File: config.mk
export PLATFORM = asap7
export DESIGN_NAME = ps2_keyboard_rx
export DESIGN_NICKNAME = d
export VERILOG_FILES = /design/src/rtl/ps2_pkg.sv /design/src/rtl/ps2_line_filter.sv /design/src/rtl/ps2_keyboard_rx.sv
export SDC_FILE = /design/constraint.sdc
export NUM_CORES = 1
export LEC_CHECK = 0
export ABC_CLOCK_PERIOD_IN_PS = 380
export BUFFER_PORTS_ARGS = -buffer_cell BUFx2_ASAP7_75t_R
export CORE_MARGIN = 0.5
export CORE_UTILIZATION = 67
export CORNER = BC
export CTS_BUF_LIST = BUFx4_ASAP7_75t_R
export DETAILED_ROUTE_END_ITERATION = 8
export GPL_TIMING_DRIVEN = 0
export PLACE_DENSITY = 0.88
export SYNTH_ARGS = -nofsm -noshare
export SYNTH_HDL_FRONTEND = slang
export SYNTH_HIERARCHICAL = 1
export SYNTH_MINIMUM_KEEP_SIZE = 0
export SYNTH_SLANG_ARGS = --single-unit
File: constraint.sdc
# times in ps, capacitances in fF
create_clock -name CLK12 -period 380 [get_ports CLK12]
set_clock_uncertainty 20 [all_clocks]
set_input_delay 57 -clock CLK12 [delete_from_list [all_inputs] [get_ports CLK12]]
set_output_delay 57 -clock CLK12 [all_outputs]
set_load 1 [all_outputs]
File: src/rtl/ps2_pkg.sv
// Shared types and constants for the PS/2 keyboard receiver.
// Frame states, prefix bytes and the list of non-key bytes to drop.
package ps2_pkg;

    typedef enum logic [1:0] {
        IDLE,
        DATA,
        PARITY,
        STOP
    } ps2_state_t;

    localparam logic [7:0] PS2_EXT   = 8'hE0;
    localparam logic [7:0] PS2_BRK   = 8'hF0;
    localparam logic [7:0] PS2_PAUSE = 8'hE1;

    localparam logic [7:0] PS2_ACK    = 8'hFA;
    localparam logic [7:0] PS2_BAT_OK = 8'hAA;
    localparam logic [7:0] PS2_ECHO   = 8'hEE;
    localparam logic [7:0] PS2_RESEND = 8'hFE;
    localparam logic [7:0] PS2_ERR_LO = 8'h00;
    localparam logic [7:0] PS2_ERR_HI = 8'hFF;

    localparam logic [7:0] PS2_FAKE_LSH = 8'h12;
    localparam logic [7:0] PS2_FAKE_RSH = 8'h59;

    localparam logic [2:0] PAUSE_SKIP = 3'd7;

    // Keyboard housekeeping bytes that never describe a key.
    function automatic logic is_discard(input logic [7:0] b);
        return (b == PS2_ACK)    || (b == PS2_BAT_OK) ||
               (b == PS2_ECHO)   || (b == PS2_RESEND) ||
               (b == PS2_ERR_LO) || (b == PS2_ERR_HI);
    endfunction

    // Shift codes the keyboard wraps around extended keys.
    function automatic logic is_fake_shift(input logic [7:0] b);
        return (b == PS2_FAKE_LSH) || (b == PS2_FAKE_RSH);
    endfunction

endpackage

File: src/rtl/ps2_line_filter.sv
// Synchroniser plus saturating glitch filter for one raw PS/2 line.
// Output only follows the input after FILTER_LEN agreeing samples.
module ps2_line_filter #(
    parameter int FILTER_LEN = 8
) (
    input  logic CLK12,
    input  logic RESET,
    input  logic raw,
    output logic filt
);

    localparam int CW = $clog2(FILTER_LEN + 1);

    logic          sync1;
    logic          sync2;
    logic [CW-1:0] cnt;

    // Two-flop synchroniser for the asynchronous line, idle-high reset.
    always_ff @(posedge CLK12) begin
        if (RESET) begin
            sync1 <= 1'b1;
            sync2 <= 1'b1;
        end else begin
            sync1 <= raw;
            sync2 <= sync1;
        end
    end

    // Count consecutive disagreeing samples; flip on the last one.
    always_ff @(posedge CLK12) begin
        if (RESET) begin
            filt <= 1'b1;
            cnt  <= '0;
        end else if (sync2 == filt) begin
            cnt  <= '0;
        end else if (cnt == CW'(FILTER_LEN - 1)) begin
            filt <= sync2;
            cnt  <= '0;
        end else begin
            cnt  <= cnt + 1'b1;
        end
    end

endmodule

File: src/rtl/ps2_keyboard_rx.sv
// PS/2 keyboard receiver: frames bytes and turns them into key events.
// Strips E0/F0/E1 prefixes and drops housekeeping bytes.
module ps2_keyboard_rx
    import ps2_pkg::*;
#(
    parameter int FILTER_LEN  = 8,
    parameter int BIT_TIMEOUT = 1200
) (
    input  logic       CLK12,
    input  logic       RESET,
    input  logic       PS2_CLK,
    input  logic       PS2_DATA,
    output logic       KEY_STROBE,
    output logic       KEY_PRESSED,
    output logic [7:0] KEY_CODE,
    output logic       KEY_EXTENDED,
    output logic       FRAME_ERR
);

    localparam int WDW = $clog2(BIT_TIMEOUT);
    // Error lands BIT_TIMEOUT cycles after the edge cycle.
    localparam logic [WDW-1:0] WD_LAST = WDW'(BIT_TIMEOUT - 2);

    logic           clk_f;
    logic           data_f;
    logic           clk_q;
    logic           fall;
    ps2_state_t     state;
    logic [2:0]     bitn;
    logic [7:0]     shreg;
    logic           par;
    logic [WDW-1:0] wd;
    logic           ext;
    logic           brk;
    logic [2:0]     skip;
    logic           timeout;

    ps2_line_filter #(.FILTER_LEN(FILTER_LEN)) u_clk_filt (
        .CLK12 (CLK12),
        .RESET (RESET),
        .raw   (PS2_CLK),
        .filt  (clk_f)
    );

    ps2_line_filter #(.FILTER_LEN(FILTER_LEN)) u_data_filt (
        .CLK12 (CLK12),
        .RESET (RESET),
        .raw   (PS2_DATA),
        .filt  (data_f)
    );

    assign fall    = clk_q & ~clk_f;
    assign timeout = (state != IDLE) && !fall && (wd == WD_LAST);

    // Frame FSM, watchdog and byte decoder with registered outputs.
    always_ff @(posedge CLK12) begin
        if (RESET) begin
            clk_q        <= 1'b1;
            state        <= IDLE;
            bitn         <= '0;
            shreg        <= '0;
            par          <= 1'b0;
            wd           <= '0;
            ext          <= 1'b0;
            brk          <= 1'b0;
            skip         <= '0;
            KEY_STROBE   <= 1'b0;
            KEY_PRESSED  <= 1'b0;
            KEY_CODE     <= 8'h00;
            KEY_EXTENDED <= 1'b0;
            FRAME_ERR    <= 1'b0;
        end else begin
            clk_q      <= clk_f;
            KEY_STROBE <= 1'b0;
            FRAME_ERR  <= 1'b0;

            if (fall) begin
                wd <= '0;
            end else if (state != IDLE) begin
                wd <= wd + 1'b1;
            end

            if (timeout) begin
                state     <= IDLE;
                FRAME_ERR <= 1'b1;
                ext       <= 1'b0;
                brk       <= 1'b0;
                skip      <= '0;
            end else if (fall) begin
                unique case (state)
                    IDLE: begin
                        if (!data_f) begin
                            state <= DATA;
                            bitn  <= '0;
                        end
                    end
                    DATA: begin
                        shreg[bitn] <= data_f;
                        if (bitn == 3'd7) begin
                            state <= PARITY;
                        end else begin
                            bitn <= bitn + 1'b1;
                        end
                    end
                    PARITY: begin
                        par   <= data_f;
                        state <= STOP;
                    end
                    STOP: begin
                        state <= IDLE;
                        if (!data_f || !(^{shreg, par})) begin
                            FRAME_ERR <= 1'b1;
                            ext       <= 1'b0;
                            brk       <= 1'b0;
                            skip      <= '0;
                        end else if (skip != '0) begin
                            skip <= skip - 1'b1;
                        end else if (shreg == PS2_PAUSE) begin
                            skip <= PAUSE_SKIP;
                            ext  <= 1'b0;
                            brk  <= 1'b0;
                        end else if (shreg == PS2_EXT) begin
                            ext <= 1'b1;
                        end else if (shreg == PS2_BRK) begin
                            brk <= 1'b1;
                        end else if (is_discard(shreg) ||
                                     (ext && is_fake_shift(shreg))) begin
                            ext <= 1'b0;
                            brk <= 1'b0;
                        end else begin
                            KEY_STROBE   <= 1'b1;
                            KEY_CODE     <= shreg;
                            KEY_PRESSED  <= ~brk;
                            KEY_EXTENDED <= ext;
                            ext          <= 1'b0;
                            brk          <= 1'b0;
                        end
                    end
                endcase
            end
        end
    end

endmodule

### After elaboration in Yosys (flattened, before gate mapping)

Cells that the tools add are included.

| storage, ports and cells | value |
|---|---|
| input port bits | 4 |
| output and inout port bits | 12 |
| register bits after elaboration | 57 |
| latch bits | 0 |
| ROM bits | 0 |
| RAM bits | 0 |
| memories kept | 0 |
| logic and storage cells | 132 |

| cells by class | value |
|---|---|
| bitwise operators | 14 |
| multipliers | 0 |
| reduce and logical (&&, ||, !) cells | 37 |
| magnitude comparators | 2 |
| shift operators | 0 |
| muxes and demuxes | 27 |
| add/sub/neg operators | 5 |
| equality and inequality tests | 25 |
| div/mod/pow operators | 0 |

Operator list:

| cell | count |
|---|---|
| $eq A8 B8 Y1 const B | 8 |
| $mux W1 | 16 |
| $mux W3 | 5 |
| $not A1 Y1 | 13 |
| $reduce_and A3 Y1 | 4 |
| $add A11 B1 Y11 const B | 1 |
| $eq A11 B11 Y1 const B | 1 |
| $reduce_and A9 Y1 | 1 |
| $reduce_or A9 Y1 | 1 |
| $reduce_xor A9 Y1 | 1 |
| $add A4 B1 Y4 const B | 2 |
| $bwmux W8 | 1 |
| $eq A4 B3 Y1 const B | 2 |
| $eq A8 B5 Y1 const B | 1 |
| $eq A8 B7 Y1 const B | 1 |
| $logic_not A8 Y1 | 1 |
| $logic_or A1 B1 Y1 | 8 |
| $ne A2 B2 Y1 const B | 4 |
| $pmux W2 S4 | 1 |
| $reduce_and A4 Y1 | 2 |
| $pmux W3 S2 | 1 |
| $reduce_bool A3 Y1 | 2 |
| $reduce_or A3 Y1 | 2 |
| $reduce_and A5 Y1 | 1 |
| other kinds (19) | 30 |

### Depth between registers and ports, before layout

Gate-level depths: netlist of the first run.

| depth | value |
|---|---|
| word-level depth | 9 |
| depth in mapped cells | 9 |
| depth with buffers taken out | 8 |

### Modules after synthesis

The synthesis of the first run kept the hierarchy.

Modules (own cells, without submodules):

| module | cells an instance | area an instance (µm²) | sequential area each (µm²) | times used |
|---|---|---|---|---|
| ps2_keyboard_rx | 256 | 33.257 | 12.539 | 1 |
| ps2_line_filter | 25 | 3.689 | 2.041 | 2 |

### Least setup slack after synthesis of the first run

OpenSTA, ideal clock, no wires.

| path | value |
|---|---|
| path kind | register to register |
| start point | register shreg[2] |
| end point | register KEY_CODE[0] |
| cell stages (with the launch flop) | 9 |
| path slack | 128.6 ps |
| buffers on the path | 1 |
| clock period less this slack | 251.4 ps |
| arrival time | 216.2 ps |
| cells stage by stage | DFFHQNx1 > XNOR2x2 > XNOR2x1 > XNOR2x1 > XOR2x2 > OR4x1 > BUFx6f > NAND2x1 > OA211x2 |

| between the ends | value |
|---|---|
| word-level cells in the longest chain between the ends | 9 |

Ends and longest elaborated chain:

| element | RTL line | text |
|---|---|---|
| from (decl) | ps2_keyboard_rx.sv:30 | `logic [7:0] shreg;` |
| from (signal, indexed assignment) | ps2_keyboard_rx.sv:98 | `shreg[bitn] <= data_f;` |
| $eq A8 B8 Y1 | ps2_pkg.sv:30 | `return (b == PS2_ACK) \|\| (b == PS2_BAT_OK) \|\|` |
| $logic_or A1 B1 Y1 (2 in a row) | ps2_pkg.sv:30 |  |
| $logic_or A1 B1 Y1 (2 in a row) | ps2_pkg.sv:31 | `(b == PS2_ECHO) \|\| (b == PS2_RESEND) \|\|` |
| $logic_or A1 B1 Y1 | ps2_pkg.sv:32 | `(b == PS2_ERR_LO) \|\| (b == PS2_ERR_HI);` |
| $logic_or A1 B1 Y1 | ps2_keyboard_rx.sv:126 | `end else if (is_discard(shreg) \|\|` |
| $not A1 Y1 (no source line) | n/a |  |
| $reduce_and A9 Y1 (no source line) (*) | n/a |  |
| to (signal assigned) | ps2_keyboard_rx.sv:132 | `KEY_CODE <= shreg;` |
| to (decl) | ps2_keyboard_rx.sv:15 | `output logic [7:0] KEY_CODE,` |

Every way passes the cells marked *; elsewhere a longest branch is shown, timed or not.
A chain may end at the register's enable or synchronous reset.

### Worst setup path in the final report of the first run

| path | value |
|---|---|
| start point | register shreg[2] |
| end point | register KEY_CODE[1] |

The elaborated chain is that of the path after synthesis.

==> results.py, run 1 <==
metrics = {
    "run_status": {
        "status": "complete, no violations",
    },
    "yosys": {
        "synth_top_area_cell": "DFFHQNx1",
        "synth_area_leaders": "DFFHQNx1, OA211x2, NAND2x1",
        "synth-main-ff-cell": "DFFHQNx1",
        "synth_seq_area_share": 0.4090,
        "async_flop_share": 0,
        "ys_ff_latch": 57,
        "netlist_area_sq_um": 40.63,
        "yosysTopAreaCellShare": 0.4090,
        "synth_fp_nets": 310,
        "syn_inst": 306,
        "avgSynthCellArea_sq_um": 0.1328,
        "yosysMostFrequentCell": "DFFHQNx1",
        "synth_common_cells": "DFFHQNx1, INVx1, NAND2x1",
        "synth_cell_type_count": 38,
        "synth_warnings": 34,
    },
    "sta": {
        "worst_pin_slew_ps": 49.41,
        "relSlewSlack": 0.8456,
        "fin_tns_setup_ps": 0,
        "fin_crit_ps": 260.5,
        "fin_crit_sh": 0.6855,
        "slew_violations": 0,
        "grt_setup_unrepaired": "no",
        "finalHoldViolCount": 0,
        "fmax_ghz": 3.839,
        "fin_ws_ps": 119.5,
        "finalSetupViolCount": 0,
    },
    "place": {
        "gp_congestion": 0.5149,
        "io_buffers": 15,
        "hpwl_um": 442.7,
        "placement.cell_area_sq_um": 43.36,
        "pre_cts_slack_ps": 118.3,
    },
    "detailed_routing": {
        "drt-initial-drc-count": 39,
        "wl_m2_um": 236,
        "via_per_inst": 6.712,
        "vias": 2631,
        "drtAntennaViolNets": 0,
        "m3RoutedLength_um": 290,
        "drt_first_pass_iters": 4,
        "top_layer": "M5",
        "avgRoutedWirePerCell_um": 1.500,
        "wl_m4_um": 47,
        "drc": 0,
        "wl_um": 588,
    },
    "clocking": {
        "clkLatencyLatePin_ps": 45,
        "clockBufferDepth": 2,
        "cts.sinks": 57,
        "cts_buffers": 9,
        "cts_resized": 0,
        "tritoncts": "built",
        "cts_max_level": 3,
        "holdBufCountCts": 0,
        "clkTransAtPathRegs_ps": 14,
        "post_cts.repair.setup_buffers": 0,
        "root_buffer": "BUFx4",
    },
    "floorplan": {
        "design.die.area_sq_um": 77.21,
        "std_cell_rows": 28,
        "die_h_um": 8.787,
        "fp.dieW_um": 8.787,
        "ios": 16,
        "coreArea_sq_um": 58.38,
        "start_util": 0.6960,
    },
    "layout": {
        "fill_cells": 284,
        "finalInstanceArea_sq_um": 44.69,
        "drive_above_1_share": 0.3363,
        "syn_to_final_growth_pct": 9.976,
        "n_antenna_cell": 0,
        "fin_nets": 336,
    },
    "grt": {
        "grt_max_degree": 12,
        "grt_pass1_vias": 2360,
        "grt-ovfl-total": 0,
        "track_usage": 0.1021,
        "grt_pass1_wl_um": 987,
    },
    "power": {
        "cellLeakagePower_nw": 29.44,
        "ir_worst_vdd_uv": 2334,
        "powerDensity_nw_per_um2": 8574,
    },
    "setup_path": {
        "max_stage_delay_ps": 54,
        "cp.required_ps": 397,
        "cp_common_cell": "XNOR2x1",
        "worstPathArrival_ps": 277,
        "crit_path_max_fanout": 10,
        "end_kind": "flip-flop",
        "worstPathCellList": "XNOR2x2 -> XNOR2x1 -> XNOR2x1 -> XOR2x2 -> OR4x1 -> BUFx6f -> NAND2x1 -> OA211x2",
        "cp_slowest_cell": "DFFHQNx1",
        "crit_type": "flip-flop to flip-flop",
        "worstSetupStartpointType": "flip-flop",
    },
    "run": {
        "drv_cap": 0,
    },
    "hold_path": {
        "hold_path.class": "input port to flip-flop",
    },
}
-- routing by layer --
metal,GRT usage,up-vias
M1,-,1079
M2,0.2231,1397
M3,0.2000,134
M4,0.04460,21
M5,0.03088,0
M6,0,0
M7,0,-
-- critical path, delay by kind of cell, from the launching register on --
kind / cells / cell delay (ps)
flip-flops: 1 / 54
AO/OA/AOI/OAI: 1 / 20
AND/OR/NAND/NOR: 2 / 41
XOR/XNOR: 4 / 94
buffers and inverters: 1 / 19
-- path summary, 6_finish.rpt --
| check | startpoint | end | slack (ps) | cells after the start |
|---|---|---|---|---|
| min reg2reg | u_clk_filt/sync1 | u_clk_filt/sync2 | 10 | 1 |
| max | shreg[2] | KEY_CODE[1] | 120 | 8 |
| max reg2reg | shreg[2] | KEY_CODE[1] | 120 | 8 |
| min | PS2_CLK | u_clk_filt/sync1 | 5 | 2 |
-- where the power goes --
part	internal [mW]	switching [mW]	total, mW	leakage [nW]
clock network	0.0670	0.0805	0.148	0.940
registers	0.227	0.000746	0.227	9.16
logic	0.00312	0.00510	0.00823	19.3
-- cell families after synthesis --
kind of cell	share of synthesized area
compound gates	0.1923
simple gates	0.2515
flops	0.4090
xor+xnor	0.06889
buf+inv	0.07822
-- placed cells by master, fill, tap and decap left out, types with 2 or more instances in the layout --
cell type | synthesis | routed
INVx2 | 2 | 6
AND3x1 | 23 | 23
OR3x1 | 16 | 16
AOI21x1 | 6 | 6
BUFx4 | 0 | 10
NAND2x1 | 27 | 27
OR4x1 | 3 | 3
BUFx6f | 4 | 4
OAI21x1 | 13 | 13
AO21x2 | 2 | 2
AO21x1 | 7 | 7
DFFHQNx1 | 57 | 57
XOR2x2 | 7 | 7
AO32x1 | 2 | 2
AO211x2 | 2 | 2
OR3x2 | 2 | 2
AND5x1 | 3 | 3
XNOR2x2 | 5 | 5
AND4x1 | 3 | 3
OA21x2 | 5 | 5
NOR2x1 | 8 | 8
OA211x2 | 21 | 21
OR5x1 | 3 | 3
INVx1 | 42 | 42
OR2x2 | 9 | 9
XNOR2x1 | 4 | 4
AND2x2 | 13 | 13
BUFx2 | 6 | 21
-- through the flow --
| stage | total power, mW | utilization | std cells | hold slack (ps) |
|---|---|---|---|---|
| 4_1_cts | 0.3856 | 0.7655 | 392 | 3.921 |
| 2_1_floorplan | 0.2410 | - | 306 | 10.38 |
| 5_1_grt | 0.3913 | 0.7655 | 392 | 2.636 |
| 3_5_place_dp | 0.2433 | 0.7428 | 377 | 10.86 |
| 6_report | 0.3832 | 0.7655 | 392 | 4.931 |
| 3_3_place_gp | 0.2432 | 0.7428 | 377 | 10.89 |
-- registers in the layout (all words and copies together) (netlist names), 2 cells and up --
signal,flops
wd,11
KEY_CODE,8
shreg,8
u_clk_filt/cnt,4
u_data_filt/cnt,4
bitn,3
skip,3
state,2
-- layout make-up --
type	instances	area (sq um)	area share
multi-input combinational	193	20.83	0.4662
sequential	57	16.62	0.3719
inverter	44	1.954	0.04372
tap	56	1.633	0.03654
buffer	12	1.225	0.02741
timing repair buffer	15	1.094	0.02447
clock buffer	10	1.021	0.02284
clock inverter	5	0.3062	0.006852
Note: power is estimated with default switching activity, not from simulation.
==> run 2, diff against run 1 <==
--- a/config.mk
+++ b/config.mk
@@ -5,15 +5,15 @@
 export SDC_FILE = /design/constraint.sdc
 export NUM_CORES = 1
 export LEC_CHECK = 0
-export ABC_CLOCK_PERIOD_IN_PS = 380
+export ABC_CLOCK_PERIOD_IN_PS = 270
 export BUFFER_PORTS_ARGS = -buffer_cell BUFx2_ASAP7_75t_R
 export CORE_MARGIN = 0.5
-export CORE_UTILIZATION = 67
+export CORE_UTILIZATION = 63
 export CORNER = BC
 export CTS_BUF_LIST = BUFx4_ASAP7_75t_R
 export DETAILED_ROUTE_END_ITERATION = 8
 export GPL_TIMING_DRIVEN = 0
-export PLACE_DENSITY = 0.88
+export PLACE_DENSITY = 0.84
 export SYNTH_ARGS = -nofsm -noshare
 export SYNTH_HDL_FRONTEND = slang
 export SYNTH_HIERARCHICAL = 1
==> constraint.sdc (replaced) <==
# times in ps, capacitances in fF
create_clock -name CLK12 -period 270 [get_ports CLK12]
set_clock_uncertainty 20 [all_clocks]
set_input_delay 40.5 -clock CLK12 [delete_from_list [all_inputs] [get_ports CLK12]]
set_output_delay 40.5 -clock CLK12 [all_outputs]
set_load 1 [all_outputs]
==> results.py, run 2 (synthesized netlist as in run 1, its figures left out) <==
metrics = {
    "run_status": {
        "status": "complete, no violations",
    },
    "floorplan": {
        "fp.dieW_um": 9.031,
        "std_cell_rows": 29,
        "ios": 16,
        "design.die.area_sq_um": 81.56,
        "die_h_um": 9.031,
        "coreArea_sq_um": 62.15,
        "start_util": 0.6538,
    },
    "setup_path": {
        "worstSetupStartpointType": "flip-flop",
        "cp_slowest_cell": "DFFHQNx1",
        "cp.required_ps": 288,
        "max_stage_delay_ps": 55,
        "cp.buffers_inverters": 1,
        "worstPathCellList": "XNOR2x2 -> XNOR2x1 -> XNOR2x1 -> XOR2x2 -> OR4x1 -> BUFx6f -> NAND2x1 -> OA211x2",
        "crit_type": "flip-flop to flip-flop",
        "worstPathArrival_ps": 279,
        "cp_common_cell": "XNOR2x1",
        "cp_top_family": "XOR/XNOR gates",
        "end_kind": "flip-flop",
        "crit_path_max_fanout": 10,
    },
    "grt": {
        "grt_pass1_vias": 2464,
        "grt_max_degree": 12,
        "track_usage": 0.1039,
        "grt_pass1_wl_mm": 1.045,
        "grt-ovfl-total": 0,
    },
    "detailed_routing": {
        "via_per_inst": 6.690,
        "drt-initial-drc-count": 29,
        "vias": 2676,
        "drc": 0,
        "drt_first_pass_iters": 4,
        "drtAntennaViolNets": 0,
        "avgRoutedWirePerCell_um": 1.525,
        "wl_um": 610,
    },
    "clocking": {
        "cts_max_level": 3,
        "root_buffer": "BUFx4",
        "clkLatencyLatePin_ps": 46,
        "clkTransAtPathRegs_ps": 17,
        "cts.sinks": 57,
        "cts_buffers": 9,
        "tritoncts": "built",
        "clockBufferDepth": 2,
    },
    "sta": {
        "finalSetupViolCount": 0,
        "fin_crit_ps": 261.4,
        "fin_ws_ps": 8.608,
        "fin_crit_sh": 0.9681,
        "fin_tns_setup_ps": 0,
        "worst_pin_slew_ps": 49.80,
        "slew_violations": 0,
        "fmax_ghz": 3.826,
        "finalHoldViolCount": 0,
        "relSlewSlack": 0.8444,
        "grt_setup_unrepaired": "no",
    },
    "place": {
        "io_buffers": 15,
        "pre_cts_slack_ps": 6.354,
        "hpwl_um": 451.9,
        "gp_congestion": 0.5187,
        "placement.cell_area_sq_um": 43.42,
    },
    "layout": {
        "multi_input_comb_area_sq_um": 20.85,
        "finalInstanceArea_sq_um": 45.27,
        "ff_latch_area_sq_um": 16.62,
        "fill_cells": 323,
        "fin_nets": 341,
        "largestRegisters": "wd x11, KEY_CODE x8, shreg x8",
        "layout.cells.most_common": "DFFHQNx1",
        "drive_above_1_share": 0.3509,
        "final_cell_mix": "DFFHQNx1, INVx1, NAND2x1",
        "largest_reg_flops": 11,
        "n_antenna_cell": 0,
        "syn_to_final_growth_pct": 11.41,
        "top_register": "wd",
    },
    "run": {
        "drv_cap": 0,
    },
    "power": {
        "ir_worst_vdd_uv": 2679,
        "cellLeakagePower_nw": 29.84,
        "power.total_mw": 0.5595,
        "powerDensity_nw_per_um2": 12360,
    },
    "hold_path": {
        "hold_path.class": "input port to flip-flop",
    },
}
==> run 2: cell type report <==
class,instances,area share
plain buffers,12,0.02705
clock buffers,9,0.02029
clock inverters,7,0.01224
inverters,44,0.04316
multi-input cells,193,0.4605
flip-flops and latches,57,0.3671
well taps,58,0.03736
repair buffers,20,0.03221
==> run 2: final timing paths <==
kind              slack (ps)  depth (start not counted)              from                to
hold reg to reg           11                          1  u_clk_filt/sync1  u_clk_filt/sync2
setup reg to reg           9                          8          shreg[2]       KEY_CODE[6]
setup / recovery           9                          8          shreg[2]       KEY_CODE[6]
hold / removal             7                          3             RESET         FRAME_ERR
==> run 2: per-stage QoR <==
stage	std cells	hold WS, ps	utilization
6_report	400	7.168	0.7284
5_1_grt	400	6.720	0.7284
4_1_cts	400	6.373	0.7281
3_5_place_dp	379	11.10	0.6986
3_3_place_gp	379	11.13	0.6986
2_1_floorplan	306	10.38	-
==> run 2: metal layers <==
layer  global-route usage  vias to the layer above  wire [um]
M2                 0.2421                     1444        252
M4                0.02508                       21         36
M5                0.04355                        0         17
M1                      -                     1092          -
M6                      0                        0          0
M3                 0.1988                      119        304
M7                      0                        -          0
==> run 2: power breakdown <==
group / switching [mW] / internal, mW
Sequential: 0.00105 / 0.318
Clock: 0.134 / 0.0932
Combinational: 0.00745 / 0.00558
==> run 2: repair_timing <==
| item | CTS | global route |
|---|---|---|
| hold buffers | 5 | 0 |
| setup endpoints to repair | 0 | 9 |
| setup buffers | 0 | 0 |
| gates resized for setup | 0 | 1 |
| endpoints found under the hold margin | 3 | 0 |
==> run 2: tightest hold or removal path, stage by stage <==
cell and delay, ps:
BUFx2 10, BUFx2 22, NOR2x1 12
==> run 3, diff against run 2 <==
--- a/config.mk
+++ b/config.mk
@@ -14,6 +14,7 @@
 export DETAILED_ROUTE_END_ITERATION = 8
 export GPL_TIMING_DRIVEN = 0
 export PLACE_DENSITY = 0.84
+export RECOVER_POWER = 50
 export SYNTH_ARGS = -nofsm -noshare
 export SYNTH_HDL_FRONTEND = slang
 export SYNTH_HIERARCHICAL = 1
==> results.py, run 3 (synthesized netlist as in run 1, its figures left out) <==
metrics = {
    "floorplan": {
        "std_cell_rows": 29,
        "ios": 16,
        "die_h_um": 9.031,
        "design.die.area_sq_um": 81.56,
        "coreArea_sq_um": 62.15,
        "fp.dieW_um": 9.031,
        "start_util": 0.6538,
    },
    "grt": {
        "grt-ovfl-total": 0,
        "track_usage": 0.1039,
        "grt_pass1_wl_mm": 1.045,
        "grt_max_degree": 12,
        "grt_pass1_vias": 2464,
    },
    "layout": {
        "fin_util": 0.7272,
        "top_register": "wd",
        "final_cell_mix": "DFFHQNx1, INVx1, BUFx2, NAND2x1, AND3x1",
        "fin_nets": 341,
        "finalInstanceArea_sq_um": 45.20,
        "largestRegisters": "wd x11, KEY_CODE x8, shreg x8",
        "multi_input_comb_area_sq_um": 20.85,
        "fill_cells": 325,
        "n_antenna_cell": 0,
        "drive_above_1_share": 0.3509,
        "ff_latch_area_sq_um": 16.62,
        "layout.cells.non_filler": 400,
        "layout.cells.most_common": "DFFHQNx1",
        "syn_to_final_growth_pct": 11.23,
        "largest_reg_flops": 11,
    },
    "setup_path": {
        "worstPathArrival_ps": 279,
        "cp_slowest_cell": "DFFHQNx1",
        "max_stage_delay_ps": 55,
        "r2r-start": "shreg[2]",
        "cp_common_cell": "XNOR2x1",
        "cp.required_ps": 288,
        "crit_path_max_fanout": 10,
        "critPathLaunch": "shreg[2]",
        "crit_type": "flip-flop to flip-flop",
        "end_kind": "flip-flop",
        "worstPathCellList": "XNOR2x2 -> XNOR2x1 -> XNOR2x1 -> XOR2x2 -> OR4x1 -> BUFx6f -> NAND2x1 -> OA211x2",
        "worstSetupStartpointType": "flip-flop",
    },
    "sta": {
        "fin_tns_setup_ps": 0,
        "worst_pin_slew_ps": 49.18,
        "finalSetupViolCount": 0,
        "fin_ws_ps": 8.734,
        "fin_crit_ps": 261.3,
        "fin_hold_ws_ps": 6.931,
        "relSlewSlack": 0.8463,
        "fin_crit_sh": 0.9677,
        "slew_violations": 0,
        "finalHoldViolCount": 0,
        "grt_setup_unrepaired": "no",
        "fmax_ghz": 3.828,
    },
    "place": {
        "pre_cts_slack_ps": 6.354,
        "io_buffers": 15,
        "hpwl_um": 451.9,
        "gp_congestion": 0.5187,
        "placement.cell_area_sq_um": 43.42,
        "place_inst": 379,
    },
    "detailed_routing": {
        "drt_first_pass_iters": 4,
        "vias": 2676,
        "avgRoutedWirePerCell_um": 1.523,
        "wl_m4_um": 36,
        "m3RoutedLength_um": 304,
        "drtAntennaViolNets": 0,
        "wl_um": 609,
        "drc": 0,
        "drt-initial-drc-count": 26,
        "wl_m2_um": 251,
        "via_per_inst": 6.690,
    },
    "clocking": {
        "cts_buffers": 9,
        "root_buffer": "BUFx4",
        "clkTransAtPathRegs_ps": 17,
        "cts_max_level": 3,
        "clkLatencyLatePin_ps": 46,
        "post_cts.repair.setup_buffers": 0,
        "tritoncts": "built",
        "cts.sinks": 57,
        "clockBufferDepth": 2,
    },
    "hold_path": {
        "hold_path.class": "input port to flip-flop",
        "min_from": "RESET",
    },
    "power": {
        "power.total_mw": 0.5600,
        "cellLeakagePower_nw": 29.63,
        "ir_worst_vdd_uv": 2681,
        "powerDensity_nw_per_um2": 12390,
    },
    "run": {
        "drv_cap": 0,
    },
    "run_status": {
        "status": "complete, no violations",
    },
}
-- run 3: cell types whose count changed in the layout (fill, tap and decap cells not counted) --
cell and delta:
BUFx6f -1, BUFx2 +1
-- run 3: per-layer routing --
layer,up-vias,track usage,share of wire
M6,0,0,0
M1,1092,-,-
M5,0,0.04355,0.028
M4,21,0.02508,0.059
M2,1445,0.2421,0.41
M7,-,0,0
M3,118,0.1988,0.50
-- run 3: what timing repair did --
action,4_1_cts,5_1_grt
endpoints found under the hold margin,3,0
hold buffers,5,0
setup endpoints to repair,0,9
gates resized for setup,0,1
-- run 3: layout make-up --
cell class | instances | area share
Inverter | 44 | 0.04323
Clock buffer | 9 | 0.02032
Buffer | 12 | 0.02548
Sequential cell | 57 | 0.3677
Tap cell | 58 | 0.03742
Multi-Input combinational cell | 193 | 0.4613
Clock inverter | 7 | 0.01226
Timing Repair Buffer | 20 | 0.03226
-- run 3: final timing paths --
path                      endpoint  cells past startpoint  slack, ps
setup / recovery       KEY_CODE[6]                      8          9
hold / removal           FRAME_ERR                      3          7
setup reg to reg       KEY_CODE[6]                      8          9
hold reg to reg   u_clk_filt/sync2                      1         11
-- run 3: critical path: cells and delay by family, from the launching register on --
family	cells	cell delay [ps]
xor+xnor	4	94
flops	1	55
simple gates	2	42
compound gates	1	20
buf+inv	1	20
-- run 3: power breakdown --
group | internal [mW] | switching, mW | total [mW] | leakage, nW
sequential | 0.318 | 0.00105 | 0.319 | 9.16
combinational | 0.00558 | 0.00743 | 0.0130 | 19.4
clock | 0.0932 | 0.134 | 0.228 | 1.08
